<file path="config.mk">
export PLATFORM = asap7
export DESIGN_NAME = mem_arbiter
export DESIGN_NICKNAME = d
export VERILOG_FILES = /design/src/rtl/raisin64_mem_pkg.sv /design/src/rtl/mem_lane.sv /design/src/rtl/mem_arbiter.sv
export SDC_FILE = /design/constraint.sdc
export NUM_CORES = 1
export LEC_CHECK = 0
export ABC_AREA = 0
export BUFFER_PORTS_ARGS = -buffer_cell BUFx4_ASAP7_75t_R
export CAP_MARGIN = 30
export CORE_UTILIZATION = 50
export CORNER = BC
export CTS_CLUSTER_DIAMETER = 5
export DETAILED_ROUTE_END_ITERATION = 16
export PLACE_DENSITY = 0.9
export SYNTH_ARGS = -nofsm -noshare
export SYNTH_HDL_FRONTEND = slang
export SYNTH_SLANG_ARGS = --single-unit
</file>
<file path="constraint.sdc">
# times in ps, capacitances in fF
create_clock -name clk -period 265 [get_ports clk]
set_input_delay 39.75 -clock clk [delete_from_list [all_inputs] [get_ports clk]]
set_output_delay 39.75 -clock clk [all_outputs]
set_load 2 [all_outputs]
</file>
<file path="src/rtl/raisin64_mem_pkg.sv">
// Shared memory-access definitions: access width encodings and arbiter FSM states.
// Also used by ex_memory.
package raisin64_mem_pkg;

  localparam logic [1:0] W_BYTE  = 2'b00;
  localparam logic [1:0] W_HALF  = 2'b01;
  localparam logic [1:0] W_WORD  = 2'b10;
  localparam logic [1:0] W_DWORD = 2'b11;

  typedef enum logic [1:0] {
    IDLE  = 2'b00,
    BUS_I = 2'b01,
    BUS_D = 2'b10,
    RESP  = 2'b11
  } arb_state_t;

  // Byte offset within the doubleword; misaligned low bits are dropped.
  function automatic logic [2:0] lane_off(input logic [1:0] width, input logic [2:0] addr_lo);
    case (width)
      W_BYTE:  return addr_lo;
      W_HALF:  return {addr_lo[2:1], 1'b0};
      W_WORD:  return {addr_lo[2], 2'b00};
      default: return 3'b000;
    endcase
  endfunction

endpackage

</file>
<file path="src/rtl/mem_lane.sv">
// Byte-lane steering for sub-doubleword accesses: byte enables, store-data
// placement and load-data right-alignment with zero extension.
module mem_lane
  import raisin64_mem_pkg::*;
(
  input  logic [1:0]  width,
  input  logic [2:0]  addr_lo,
  input  logic [63:0] wdata_in,
  input  logic [63:0] rdata_in,
  output logic [2:0]  off,
  output logic [7:0]  be,
  output logic [63:0] wdata_out,
  output logic [63:0] rdata_out
);

  logic [7:0]  base_be;
  logic [63:0] rmask;

  always_comb begin
    off = lane_off(width, addr_lo);
    case (width)
      W_BYTE:  begin base_be = 8'h01; rmask = 64'h0000_0000_0000_00FF; end
      W_HALF:  begin base_be = 8'h03; rmask = 64'h0000_0000_0000_FFFF; end
      W_WORD:  begin base_be = 8'h0F; rmask = 64'h0000_0000_FFFF_FFFF; end
      default: begin base_be = 8'hFF; rmask = '1; end
    endcase
    be        = base_be << off;
    wdata_out = wdata_in << {off, 3'b000};
    rdata_out = (rdata_in >> {off, 3'b000}) & rmask;
  end

endmodule

</file>
<file path="src/rtl/mem_arbiter.sv">
// Two-master (fetch / load-store) arbiter onto one req/ack memory port,
// with registered bus fields and single-cycle completion pulses.
module mem_arbiter
  import raisin64_mem_pkg::*;
#(
  parameter bit FAIR = 1'b1
) (
  input  logic        clk,
  input  logic        rst_n,
  input  logic [63:0] imem_addr,
  input  logic        imem_addr_valid,
  output logic [63:0] imem_data,
  output logic        imem_data_valid,
  input  logic [63:0] dmem_addr,
  input  logic [63:0] dmem_dout,
  input  logic [1:0]  dmem_write_width,
  input  logic        dmem_rstrobe,
  input  logic        dmem_wstrobe,
  output logic [63:0] dmem_din,
  output logic        dmem_cycle_complete,
  output logic [63:0] mem_addr,
  output logic [63:0] mem_wdata,
  output logic [7:0]  mem_be,
  output logic        mem_we,
  output logic        mem_req,
  input  logic [63:0] mem_rdata,
  input  logic        mem_ack
);

  arb_state_t  state, state_next;
  logic [63:0] lat_addr;
  logic [1:0]  lat_width;
  logic [2:0]  lat_off;
  logic        last_d;
  logic        resp_d;
  logic        i_pend, d_pend, fetch_fresh;
  logic [1:0]  lane_width;
  logic [2:0]  lane_addr;
  logic [2:0]  lane_off_q;
  logic [7:0]  lane_be;
  logic [63:0] lane_wdata, lane_rdata;

  // One lane unit: steers the incoming request in IDLE, aligns read data in BUS_D.
  always_comb begin
    lane_width = (state == IDLE) ? dmem_write_width : lat_width;
    lane_addr  = (state == IDLE) ? dmem_addr[2:0]   : lat_off;
  end

  mem_lane u_lane (
    .width     (lane_width),
    .addr_lo   (lane_addr),
    .wdata_in  (dmem_dout),
    .rdata_in  (mem_rdata),
    .off       (lane_off_q),
    .be        (lane_be),
    .wdata_out (lane_wdata),
    .rdata_out (lane_rdata)
  );

  always_comb begin
    i_pend      = imem_addr_valid;
    d_pend      = dmem_rstrobe | dmem_wstrobe;
    fetch_fresh = imem_addr_valid && (imem_addr == lat_addr);
  end

  always_ff @(posedge clk or negedge rst_n) begin
    if (!rst_n) state <= IDLE;
    else        state <= state_next;
  end

  always_comb begin
    state_next = state;
    case (state)
      IDLE: begin
        if (d_pend && i_pend) state_next = (FAIR && last_d) ? BUS_I : BUS_D;
        else if (d_pend)      state_next = BUS_D;
        else if (i_pend)      state_next = BUS_I;
      end
      BUS_I: if (mem_ack) state_next = fetch_fresh ? RESP : IDLE;
      BUS_D: if (mem_ack) state_next = RESP;
      RESP:  state_next = IDLE;
      default: state_next = IDLE;
    endcase
  end

  always_comb begin
    mem_req             = (state == BUS_I) || (state == BUS_D);
    imem_data_valid     = (state == RESP) && !resp_d;
    dmem_cycle_complete = (state == RESP) && resp_d;
  end

  always_ff @(posedge clk or negedge rst_n) begin
    if (!rst_n) begin
      mem_addr  <= '0;
      mem_wdata <= '0;
      mem_be    <= '0;
      mem_we    <= 1'b0;
      lat_addr  <= '0;
      lat_width <= '0;
      lat_off   <= '0;
      last_d    <= 1'b0;
      resp_d    <= 1'b0;
      imem_data <= '0;
      dmem_din  <= '0;
    end else begin
      if (state == IDLE && state_next == BUS_I) begin
        mem_addr  <= {imem_addr[63:3], 3'b000};
        mem_wdata <= '0;
        mem_be    <= '1;
        mem_we    <= 1'b0;
        lat_addr  <= imem_addr;
        last_d    <= 1'b0;
        resp_d    <= 1'b0;
      end
      if (state == IDLE && state_next == BUS_D) begin
        mem_addr  <= {dmem_addr[63:3], 3'b000};
        mem_wdata <= lane_wdata;
        mem_be    <= lane_be;
        mem_we    <= dmem_wstrobe;
        lat_width <= dmem_write_width;
        lat_off   <= lane_off_q;
        last_d    <= 1'b1;
        resp_d    <= 1'b1;
      end
      if (state == BUS_I && mem_ack && fetch_fresh) imem_data <= mem_rdata;
      // Stores (including rstrobe+wstrobe together) leave load data untouched.
      if (state == BUS_D && mem_ack && !mem_we)     dmem_din  <= lane_rdata;
    end
  end

endmodule

</file>
# Word level (Yosys, flattened, before mapping)
# Index checks and enable logic that the tools add are counted.
# word_totals
reg_bits	337
latch_bits	0
ramBits	0
rom_bits	0
input_bits	264
n_memories	0
# classes
addsub	0
n_mul	0
n_div	0
n_lt_le_gt_ge	0
eq_ne	8
shift	3
n_mux	22
bitwise_logic	2
reduce_logical	16
# op_table
operator	n
2-to-1 mux 64 bit	4
case mux 64 bit (3 select lines)	1
bitwise AND 64 bit	1
equality test 64 bit	1
left shift 64 x 6 -> 64 bit	1
right shift 64 x 6 -> 64 bit	1
case mux 8 bit (3 select lines)	1
2-to-1 mux 2 bit	8
2-to-1 mux 8 bit	2
logical AND 1 bit	10
case mux 3 bit (3 select lines)	1
equality test 2 bit (second input constant)	4
case mux 2 bit (4 select lines)	1
left shift 8 x 3 -> 8 bit	1
equality test 2 x 1 -> 1 bit (second input constant)	3
logical NOT 2 bit	2
2-to-1 mux 1 bit	3
2-to-1 mux 3 bit	1
logical NOT 1 bit	2
nonzero test 2 bit	1
logical OR 1 bit	1
bitwise OR 1 bit	1

# Logic depth before layout (Yosys ltp)
# Gate-level depths: netlist of the first run.
# depth
word_depth	9
mapped_depth	11
mapped_depth_nobuf	7

# Hierarchy
# From an unflattened synthesis of the first run, not the netlist that was laid out.
# hier_totals
cells_unflattened	2063
hier_area_um2	286.526
# modules_own_cells
mod	n_inst	cells_per_inst	area_each_um2	seq_area_each_um2
mem_arbiter	1	1476	224.896	126.613
mem_lane	1	587	61.630	0.000

# Least setup slack after synthesis of the first run
# No wires, ideal clock.
# synth_timing
path_kind	flip-flop to flip-flop
from	register state[1]
to	register mem_wdata[32]
setup_time_ps	14.7
arrival_ps	244.7
t_required_ps	250.3
setup_slack_ps	5.7
path_stages_with_launch	11
path_buffers	4
period_less_slack_ps	259.3
cell_sequence	DFFASRHQNx1 > BUFx6f > NAND2x2 > OR3x1 > BUFx2 > BUFx3 > AND4x1 > BUFx3 > AND3x1 > AO21x1 > OA22x2
# synth_between
elab_chain_cells	7
elab_cells_between_ends	23
classes_between	7 x eq/ne; 1 x shift; 10 x mux; 5 x reduce/logical
# synth_lines
element	line_no	rtl
start: declaration	mem_arbiter.sv:30	arb_state_t state, state_next;
start signal: assignment	mem_arbiter.sv:68	else state <= state_next;
branches (longest 7 deep; another with left shift 64 x 6 -> 64 bit)	--	
end signal: assignment	mem_arbiter.sv:117	mem_wdata <= lane_wdata;
end: declaration	mem_arbiter.sv:22	output logic [63:0] mem_wdata,
# Several ways; the timed one is not identified.
# A chain may end at the register's enable or synchronous reset.

# Worst setup path in the final report of the first run
# layout_timing
from	register lat_addr[43]
to	register imem_data[17]
# layout_between
elab_chain_cells	3
# layout_lines
element	line_no	rtl
start: declaration	mem_arbiter.sv:31	logic [63:0] lat_addr;
start signal: assignment	mem_arbiter.sv:111	lat_addr <= imem_addr;
equality test 64 bit	mem_arbiter.sv:63	fetch_fresh = imem_addr_valid && (imem_addr == lat_addr);
logical AND 1 bit	mem_arbiter.sv:63	
logical AND 1 bit	mem_arbiter.sv:125	if (state == BUS_I && mem_ack && fetch_fresh) imem_data <= mem_rdata;
end signal: assignment	mem_arbiter.sv:125	
end: declaration	mem_arbiter.sv:12	output logic [63:0] imem_data,
# Every way passes these cells.

==> metrics.md, run 1 <==
| Metric | Value |
|---|---|
| Synth warnings | 1 |
| Cell Int Power | between 8000 and 9000 uW |
| F_max | 3560 MHz |
| Violated checks | negative setup slack |
| Die width | 25.2 um |
| P_leak | around 0.23 uW |
| Synth Instances | 1922 |
| Clk pin slew, worst setup/hold paths | 12 ps |
| Flop2flop setup slack | -16 ps |
| H-tree depth | 2 |
| Most frequent cells in the layout | BUFx4 (528), DFFASRHQNx1 (334), TIEHIx1 (334) |
| Maxcap violations | 0 |
| Pwr/cell area | 34300 mW/mm^2 |
| First-pass GRT wire length | 14.3 mm |
| Detailed-route vias per instance | 8.23 |
| Routed M4 length | roughly 2.1 mm |
| Status | finished with violations |
| Largest net degree at the start of global routing | 63 |
| Total number of vias | 27900 |
| CTS tree | built |
| FF+latch count, synth | 334 |
| HP Start | mem_rdata[32] |
| Worst setup EP type | flip-flop |
| Ranking of synthesized cells by area | DFFASRHQNx1 (47%), AO21x1 (11%), AO22x1 (5.3%), INVx1 (4.5%), NOR2x1 (4.3%) |
| GRT Resource Usage Total | between 10% and 20% |
| WL/cell | 3.16 um |
| Final routed DRC violation total | 0 |
| HPWL after DPL | 6.68 mm |
| CTS Buf Count | 42 |
| RSZ-0062 raised after global routing | yes |
| Vias in the first global route | around 24000 |
| Share of cells above drive strength 1 | 45.2% |
| Sw Ratio | 37.3% |
| Final setup vio count | 70 |
| GPL Wtd Cong | 0.644 |
| Startpoint types | flip-flop |
| Clk Latency, worst-skew pair | ~73 ps |
| M3 WL | around 5.2 mm |
| Synthesized cell area | 270 sq um |
| Final Max Tran Viols | 0 |
| Arr. time, crit path | 347 ps |
| Area after DPL | approximately 350 sq um |
| Most used DFF post-synth | DFFASRHQNx1 |
| Gr ovfl total | 0 |
| Core area | 532 sq um |
| Fin crit period | 281 ps |
| Post-Route WL | 10.7 mm |
| M2 WL | approximately 2.5 mm |
| Hold_ws | 1.12 ps |
| Async SR Flop Fraction | between 90% and 100% |
| I/O Buffers | around 530 |
| Sw Pwr | 5120 uW |
| Clk pwr share | slightly below 20% |
| Fillers | 1797 |
| Synth area leader | DFFASRHQNx1 |
| DRT Pass-1 Iters | 5 |
| Top-Level Pins | 532 |
| Commonest non-fill, non-tap cell in the layout | BUFx4 |
| Worst R2R Start | lat_addr[43] |
| Setup CP Type | reg2reg |
| Finished Cell Area | about 400 sq um |
| Final hold vios | 0 |
| Crit Path Max Fanout | 5 |
| HP Class | in2reg |
| Crit path from | lat_addr[43] |
| Final ANT Viol Nets | 0 |
| Register area share after synthesis | 46.9% |
| Comb power frac | 56.3% |
| Worst Skew | 8.56 ps |
| Die Ht | 25.2 um |
| Antenna cells | 0 |
| Synth top area share | 46.9% |
| Post-route worst setup slack | -16.1 ps |
| Critical Path RT | 331 ps |
| Starting Density | slightly above 50% |
| Max layer used | M7 |
| Clk root buf | BUFx8 |
| Clk buf depth | 3 |
| Tcrit/Tclk final | 106% |
| DRT iter0 DRCs | 878 |
| # rows | 85 |
| Synth-to-Final Area Change | 48.2% |
| Syn avg cell area | 0.141 sq um |
| Final nets | 3451 |
| CTS sink count | 334 |
| Worst-Margin Slew | around 170 ps |
| Synth unique cells | 34 |
| Worst slack, placed | -21.1 ps |
| Worst vdd ir | 9.91 mV |
| Reg power frac | a little under a quarter |
| Max-slew headroom | 45.4% |
| Full die area | 637 sq um |
## worst max-delay path, cell delays in order (launching register included)
cell and delay, ps:
DFFASRHQNx1 45, XOR2x2 30, AND4x1 29, AND4x1 26, AND4x1 26, AND5x2 36
BUFx6f 18, BUFx12f 15, BUFx12f 14, NOR2x1 9, AO21x1 20
## synth_stat cells (all sizes together) (5+ instances only)
| master | count |
|---|---|
| DFFASRHQN | 334 |
| AO21 | 332 |
| INV | 276 |
| BUF | 146 |
| NOR2 | 133 |
| AO22 | 109 |
| OA21 | 93 |
| AND2 | 86 |
| AND3 | 67 |
| OA211 | 38 |
| AO32 | 36 |
| NAND2 | 34 |
| AO221 | 30 |
| OR3 | 30 |
| OA22 | 27 |
| OR2 | 26 |
| XOR2 | 25 |
| AND4 | 20 |
| AO222 | 19 |
| OAI21 | 17 |
| OAI22 | 16 |
| AOI21 | 10 |
| AOI22 | 7 |
| AND5 | 5 |
## layout make-up
class                           count  area [sq um]  share of cell area, %
Clock buffer                       50          14.8                   3.70
Sequential cell                   334           127                   31.6
Inverter                          276          12.1                   3.02
Tap cell                          170          4.96                   1.24
Multi-Input combinational cell   1165           122                   30.5
Timing Repair Buffer             1031          99.8                   24.9
Tie cell                          337          14.7                   3.68
Clock inverter                     27          5.42                   1.35
## through the flow
step	TNS, ps	util (%)	std cells	power (uW)
finish	-446	75.3	3390	13700
global route	-782	75.3	3390	14000
CTS	-131	73.4	3331	13100
detailed placement	-875	65.5	2959	10200
global placement	-740	65.5	2959	10100
floorplan	0	-	2257	8040
## registers in the layout, indices dropped and copies added, names as in the netlist, 2 cells and up
signal,flops
lat_width,2
state,2
mem_be,8
dmem_din,64
imem_data,64
mem_addr,61
mem_wdata,64
lat_addr,64
lat_off,3
## final timing paths
kind                                  to  cells after the start
setup / recovery           imem_data[17]                     10
hold / removal             imem_data[32]                      3
setup reg to reg           imem_data[17]                     10
hold reg to reg             mem_wdata[8]                      1
max in group asynchronous   imem_data[6]                      5
min in group asynchronous      mem_be[4]                      4
## metal layers
metal	vias to the layer above	global-route usage (%)
M1	8850	-
M2	14100	36.7
M3	4144	36.9
M4	816	7.29
M5	24	7.69
M6	4	0.0196
M7	-	0.0699
## power groups by stage
stage / sequential (uW) / combinational [uW] / clock [uW]
2_1_floorplan: 3240 / 4800 / 0
3_3_place_gp: 3260 / 6870 / 0
3_5_place_dp: 3280 / 6940 / 0
4_1_cts: 3250 / 7130 / 2690
5_1_grt: 3290 / 7880 / 2780
6_report: 3270 / 7740 / 2730
## logic make-up after synthesis
kind of cell | count (synthesis) | synth area share (%)
compound gates | 737 | 29.7
buf+inv | 422 | 8.66
simple gates | 402 | 13.3
flops | 334 | 46.9
xor+xnor | 25 | 1.48
other cells | 2 | 0.0324
## repair_timing
item                                   4_1_cts  5_1_grt
setup endpoints to repair                  115      143
endpoints found under the hold margin      266       24
hold buffers                               288       24
gates resized for setup                     13       87
cloned                                       0       15
pin swaps                                    6       33
setup buffers                                7       20
Power figures use the tool's default switching activity.
==> run 2, diff against run 1 <==
clock period = 250 ps   (was 265 ps; I/O delays follow)
==> metrics.md, run 2 (synthesized netlist as in run 1, its figures left out) <==
| Metric | Value |
|---|---|
| Worst slack, placed | -37.2 ps |
| Worst R2R Start | lat_addr[35] |
| Power Total | 16200 uW |
| Gr ovfl total | 0 |
| Max-slew headroom | between 20% and 30% |
| Finished Cell Area | between 400 and 500 sq um |
| DRT iter0 DRCs | ~1100 |
| Share of cells above drive strength 1 | between 50% and 60% |
| Final routed DRC violation total | 0 |
| HPWL after DPL | 6.86 mm |
| H-tree depth | 2 |
| Antenna cells | 0 |
| GRT M4 Usage | approximately 8.5% |
| Final hold vios | 0 |
| Most frequent cells in the layout | BUFx4 (527), BUFx2 (365), DFFASRHQNx1 (334), TIEHIx1 (334), AO21x1 (321) |
| Clk pin slew, worst setup/hold paths | around 11 ps |
| Startpoint types | flip-flop |
| Arr. time, crit path | 357 ps |
| WHS Endpoint | imem_data[19] |
| Detailed-route vias per instance | 8.58 |
| I/O Buffers | about 530 |
| M2 Use GR | 41.0% |
| GPL Wtd Cong | 0.636 |
| Pwr/cell area | 37900 mW/mm^2 |
| Status | finished with violations |
| Clk buf depth | 3 |
| Starting Density | 50.8% |
| Clk root buf | BUFx8 |
| Core area | 532 sq um |
| Hold_ws | 4.36 ps |
| CTS Buf Count | 48 |
| Reg2reg path depth | 10 |
| Final Util | 80.6% |
| Worst r2r dst | imem_data[5] |
| DRT Pass-1 Iters | 5 |
| Worst setup EP type | flip-flop |
| Final Max Tran Viols | 0 |
| HP Start | mem_rdata[19] |
| Worst Skew | 11.3 ps |
| Fin crit period | 292 ps |
| Flop2flop setup slack | -42 ps |
| CTS tree | built |
| Total number of vias | 30800 |
| Post-route worst setup slack | -42.5 ps |
| Critical Path RT | about 310 ps |
| Routed M4 length | 2.60 mm |
| Commonest non-fill, non-tap cell in the layout | BUFx4 |
| M2 WL | 2.76 mm |
| Full die area | 637 sq um |
| Area after DPL | between 300 and 400 sq um |
| CTS sink count | 334 |
| Largest net degree at the start of global routing | 52 |
| HP Class | in2reg |
| Worst-Margin Slew | about 230 ps |
| Die Ht | 25.2 um |
| Violated checks | negative setup slack |
| Maxcap violations | 0 |
| M3 GRT Util | ~43% |
| F_max | 3420 MHz |
| # rows | 85 |
| Top-Level Pins | 532 |
| Top Usage Layer GRT | M3 |
| Clk Latency, worst-skew pair | about 79 ps |
| Final nets | 3640 |
| Worst vdd ir | 14.1 mV |
| M3 WL | 6.12 mm |
| Hold path depth | 4 |
| Vias in the first global route | 26300 |
| Tcrit/Tclk final | 117% |
| First-pass GRT wire length | 16.4 mm |
| RSZ-0062 raised after global routing | yes |
| GRT Resource Usage Total | around a fifth |
| Final ANT Viol Nets | 0 |
| Post-Route WL | approximately 13 mm |
| WL/cell | 3.56 um |
| Crit Path Max Fanout | 8 |
| Synth-to-Final Area Change | 58.6% |
| Setup CP Type | reg2reg |
| Die width | 25.2 um |
| Final setup vio count | 242 |
| P_leak | 0.268 uW |
run 2: worst max-delay path, cell delays in order (launching register included):
cell,delay [ps]
DFFASRHQNx1,49
XOR2x2,29
AND5x1,32
AND4x1,24
AND5x1,32
AND5x2,32
BUFx6f,18
BUFx12f,15
BUFx6f,15
NOR2x1,8
AO21x1,17
run 2: timing repair:
item,4_1_cts,5_1_grt
endpoints found under the setup margin,160,240
resized for setup,170,166
gates cloned,26,19
pin swaps,109,105
setup buffers,41,37
hold buffers,354,5
hold endpoints to repair,275,5
run 2: final cells by class:
cell class	instances	area (sq um)
Inverter	276	12.1
Clock inverter	26	4.58
Tie cell	337	14.7
Timing Repair Buffer	1213	123
Sequential cell	334	127
Multi-Input combinational cell	1166	125
Clock buffer	64	17.4
Fill cell	1461	103
Tap cell	170	4.96
run 2: metal layers:
layer	vias up	part of all wire, %
M1	9237	-
M2	15000	22
M3	5156	48
M4	1232	20
M5	93	9.2
M6	35	0.43
M7	-	0.35
run 2: worst max-delay path by stage:
stage / slack (ps) / end / from
CTS: -26 / imem_data[47] / lat_addr[1]
floorplan: -2 / mem_wdata[32] / state[1]
global placement: -34 / imem_data[25] / imem_addr[29]
global route: -47 / imem_data[11] / lat_addr[35]
detailed placement: -37 / imem_data[31] / imem_addr[27]
finish: -42 / imem_data[5] / lat_addr[35]
run 2: metrics by stage:
| step | std cells | setup TNS [ps] |
|---|---|---|
| 2_1_floorplan | 2257 | -18.8 |
| 3_3_place_gp | 3022 | -2255 |
| 3_5_place_dp | 3022 | -2566 |
| 4_1_cts | 3533 | -2751 |
| 5_1_grt | 3586 | -6161 |
| 6_report | 3586 | -5234 |
run 2: power by group:
part           switching [uW]  internal (uW)  total (uW)
registers                 467           3030        3500
clock network            1190           2050        3240
logic                    4370           5130        9500
==> run 3, diff against run 2 <==
SLEW_MARGIN = 20   (was not set)
SYNTH_HIERARCHICAL = 1   (was not set)
SYNTH_MINIMUM_KEEP_SIZE = 0   (was not set)
==> metrics.md, run 3 <==
| Metric | Value |
|---|---|
| Final nets | 3499 |
| Clk pwr share | approximately a fifth |
| Die width | 25.9 um |
| # rows | approximately 90 |
| Slowest-stage cell, CP | DFFASRHQNx1 |
| Sw Ratio | 40.4% |
| Comb power frac | 59.6% |
| Die Ht | 25.9 um |
| Cell Int Power | between 9000 and 10000 uW |
| Most frequent cells in the layout | BUFx4 (529), INVx1 (336), DFFASRHQNx1 (334), TIEHIx1 (334), AO21x1 (249) |
| Syn avg cell area | roughly 0.14 sq um |
| Core area | around 570 sq um |
| CTS sink count | 334 |
| Buffers & Inverters on Critical Path | 2 |
| DRT iter0 DRCs | around 1100 |
| H-tree depth | 2 |
| Post-Route WL | ~12 mm |
| Clk pin slew, worst setup/hold paths | 14 ps |
| Final Max Tran Viols | 0 |
| Fin crit period | 274 ps |
| Startpoint types | flip-flop |
| DRT Pass-1 Iters | 6 |
| Clk buf depth | 3 |
| Clk Latency, worst-skew pair | ~77 ps |
| I/O Buffers | 528 |
| P_leak | between 0.2 and 0.25 uW |
| Violated checks | negative setup slack |
| Final setup vio count | 181 |
| Setup CP Type | reg2reg |
| GRT Resource Usage Total | 18.8% |
| Final hold vios | 0 |
| WL/cell | 3.38 um |
| Worst vdd ir | between 15 and 20 mV |
| Total number of vias | between 20000 and 30000 |
| Pwr/cell area | 38000 mW/mm^2 |
| Sw Pwr | 6360 uW |
| Tcrit/Tclk final | 110% |
| Vias in the first global route | 25400 |
| Final Util | 73.0% |
| Crit Path Max Fanout | 12 |
| Antenna cells | 0 |
| Post-route worst setup slack | -24.1 ps |
| Setup_tns | -2700 ps |
| Synth-to-Final Area Change | 44.5% |
| CP Cell Sequence | NAND2x2 -> NAND2x1 -> OA21x2 -> NOR2x2 -> BUFx6f -> BUFx6f -> AOI221x1 -> AO211x2 -> AO222x2 -> AO22x1 |
| CTS tree | built |
| Final routed DRC violation total | 0 |
| Gr ovfl total | 0 |
| Arr. time, crit path | 338 ps |
| Final ANT Viol Nets | 0 |
| CTS Buf Count | between 40 and 50 |
| Power Total | ~16000 uW |
| HP Class | in2reg |
| FF+latch count, synth | 334 |
| F_max | 3650 MHz |
| Max-slew headroom | between 40 and 50% |
| Count leader, synth | INVx1 |
| Cell family with most CP delay | compound AO/OA/AOI/OAI gates |
| Worst setup EP type | flip-flop |
| Worst path max stage delay | between 50 and 60 ps |
| Top-Level Pins | ~530 |
| Register area share after synthesis | between 40% and 50% |
| Hold_ws | 2.83 ps |
| Worst-Margin Slew | ~180 ps |
| Largest net degree at the start of global routing | 53 |
| RSZ-0062 raised after global routing | yes |
| Async SR Flop Fraction | 100% |
| Share of cells above drive strength 1 | 40.4% |
| Reg power frac | 21.3% |
| Detailed-route vias per instance | 8.50 |
| Commonest non-fill, non-tap cell in the layout | BUFx4 |
| Most used DFF post-synth | DFFASRHQNx1 |
| Status | finished with violations |
| Maxcap violations | 0 |
| Ranking of synthesized cells by area | DFFASRHQNx1 (44%), AO21x1 (7.7%), AO22x1 (6.1%), INVx1 (5.2%), NOR2x1 (4.1%) |
| Full die area | 673 sq um |
| Clk root buf | BUFx8 |
| Synthesized cell area | ~290 sq um |
| Worst Skew | 11.5 ps |
| Synth warnings | 33 |
| Starting Density | between 50% and 60% |
| Cell mode on critical path | BUFx6f |
| Synth area leader | DFFASRHQNx1 |
| First-pass GRT wire length | 15.6 mm |
| Synth Instances | 2063 |
| Commonest cells in the netlist | INVx1 (340), DFFASRHQNx1 (334), AO21x1 (251) |
| Synth top area share | 44.2% |
| Synth unique cells | 40 |
| HPWL after DPL | about 7 mm |
| GPL Wtd Cong | 0.627 |
| Critical Path RT | 314 ps |
run 3: per-layer routing:
metal | wire length [um] | track usage, %
M7 | 0 | 0
M6 | 14 | 0
M5 | 1030 | 9.07
M4 | 2340 | 8.69
M3 | 5510 | 37.4
M2 | 2750 | 37.7
run 3: logic make-up (layout without fill, tap and decap cells):
kind of cell              count (synthesis)  after routing  share of synthesized area [%]
AOI/OAI and AO/OA                       716            717                           29.1
xor gates and xnor gates                 31             31                           1.75
buffers and inverters                   533           1400                           10.5
DFF                                     334            334                           44.2
other                                     2            337                         0.0305
and+or+nand+nor                         447            450                           14.4
run 3: worst paths after layout:
kind / startpoint / endpoint / slack [ps] / cells after the start
max: state[0] / mem_wdata[52] / -24 / 10
min: mem_rdata[44] / imem_data[44] / 3 / 4
max in group asynchronous: rst_n / lat_addr[23] / 148 / 5
min in group asynchronous: rst_n / lat_addr[12] / 6 / 4
min reg2reg: imem_data[46] / imem_data[46] / 40 / 1
max reg2reg: state[0] / mem_wdata[52] / -24 / 10
run 3: through the flow:
step	setup slack, ps	cells	area (sq um)
floorplan	-12.1	2398	302
global placement	-5.71	3054	361
detailed placement	-10.5	3054	361
CTS	-9.86	3384	403
global route	-29.0	3445	414
finish	-24.1	3445	414
run 3: area by class of cell:
class	instances	area, sq um
tie cells	337	14.7
well taps	176	5.13
clock inverters	29	6.08
multi-input cells	1198	133
clock buffers	52	15.0
flip-flops and latches	334	127
fillers	1967	153
inverters	342	15.1
repair inverters	2	0.131
repair buffers	975	98.4
run 3: timing repair:
item,in CTS,in global routing
hold endpoints to repair,226,6
gates cloned,11,23
endpoints found under the setup margin,132,170
setup buffers,13,34
hold buffers,225,6
resized for setup,38,109
pin swaps,29,74
run 3: power groups by stage:
stage	clock network (uW)	logic [uW]	registers [uW]
floorplan	0	5900	3270
global placement	0	7720	3300
detailed placement	0	7830	3320
CTS	2940	8130	3290
global route	3040	9490	3370
finish	2990	9380	3350
run 3: worst min-delay path, cell delays in order:
cell and delay, ps:
BUFx4 18, INVx1 6, AND4x1 22, AOI21x1 7
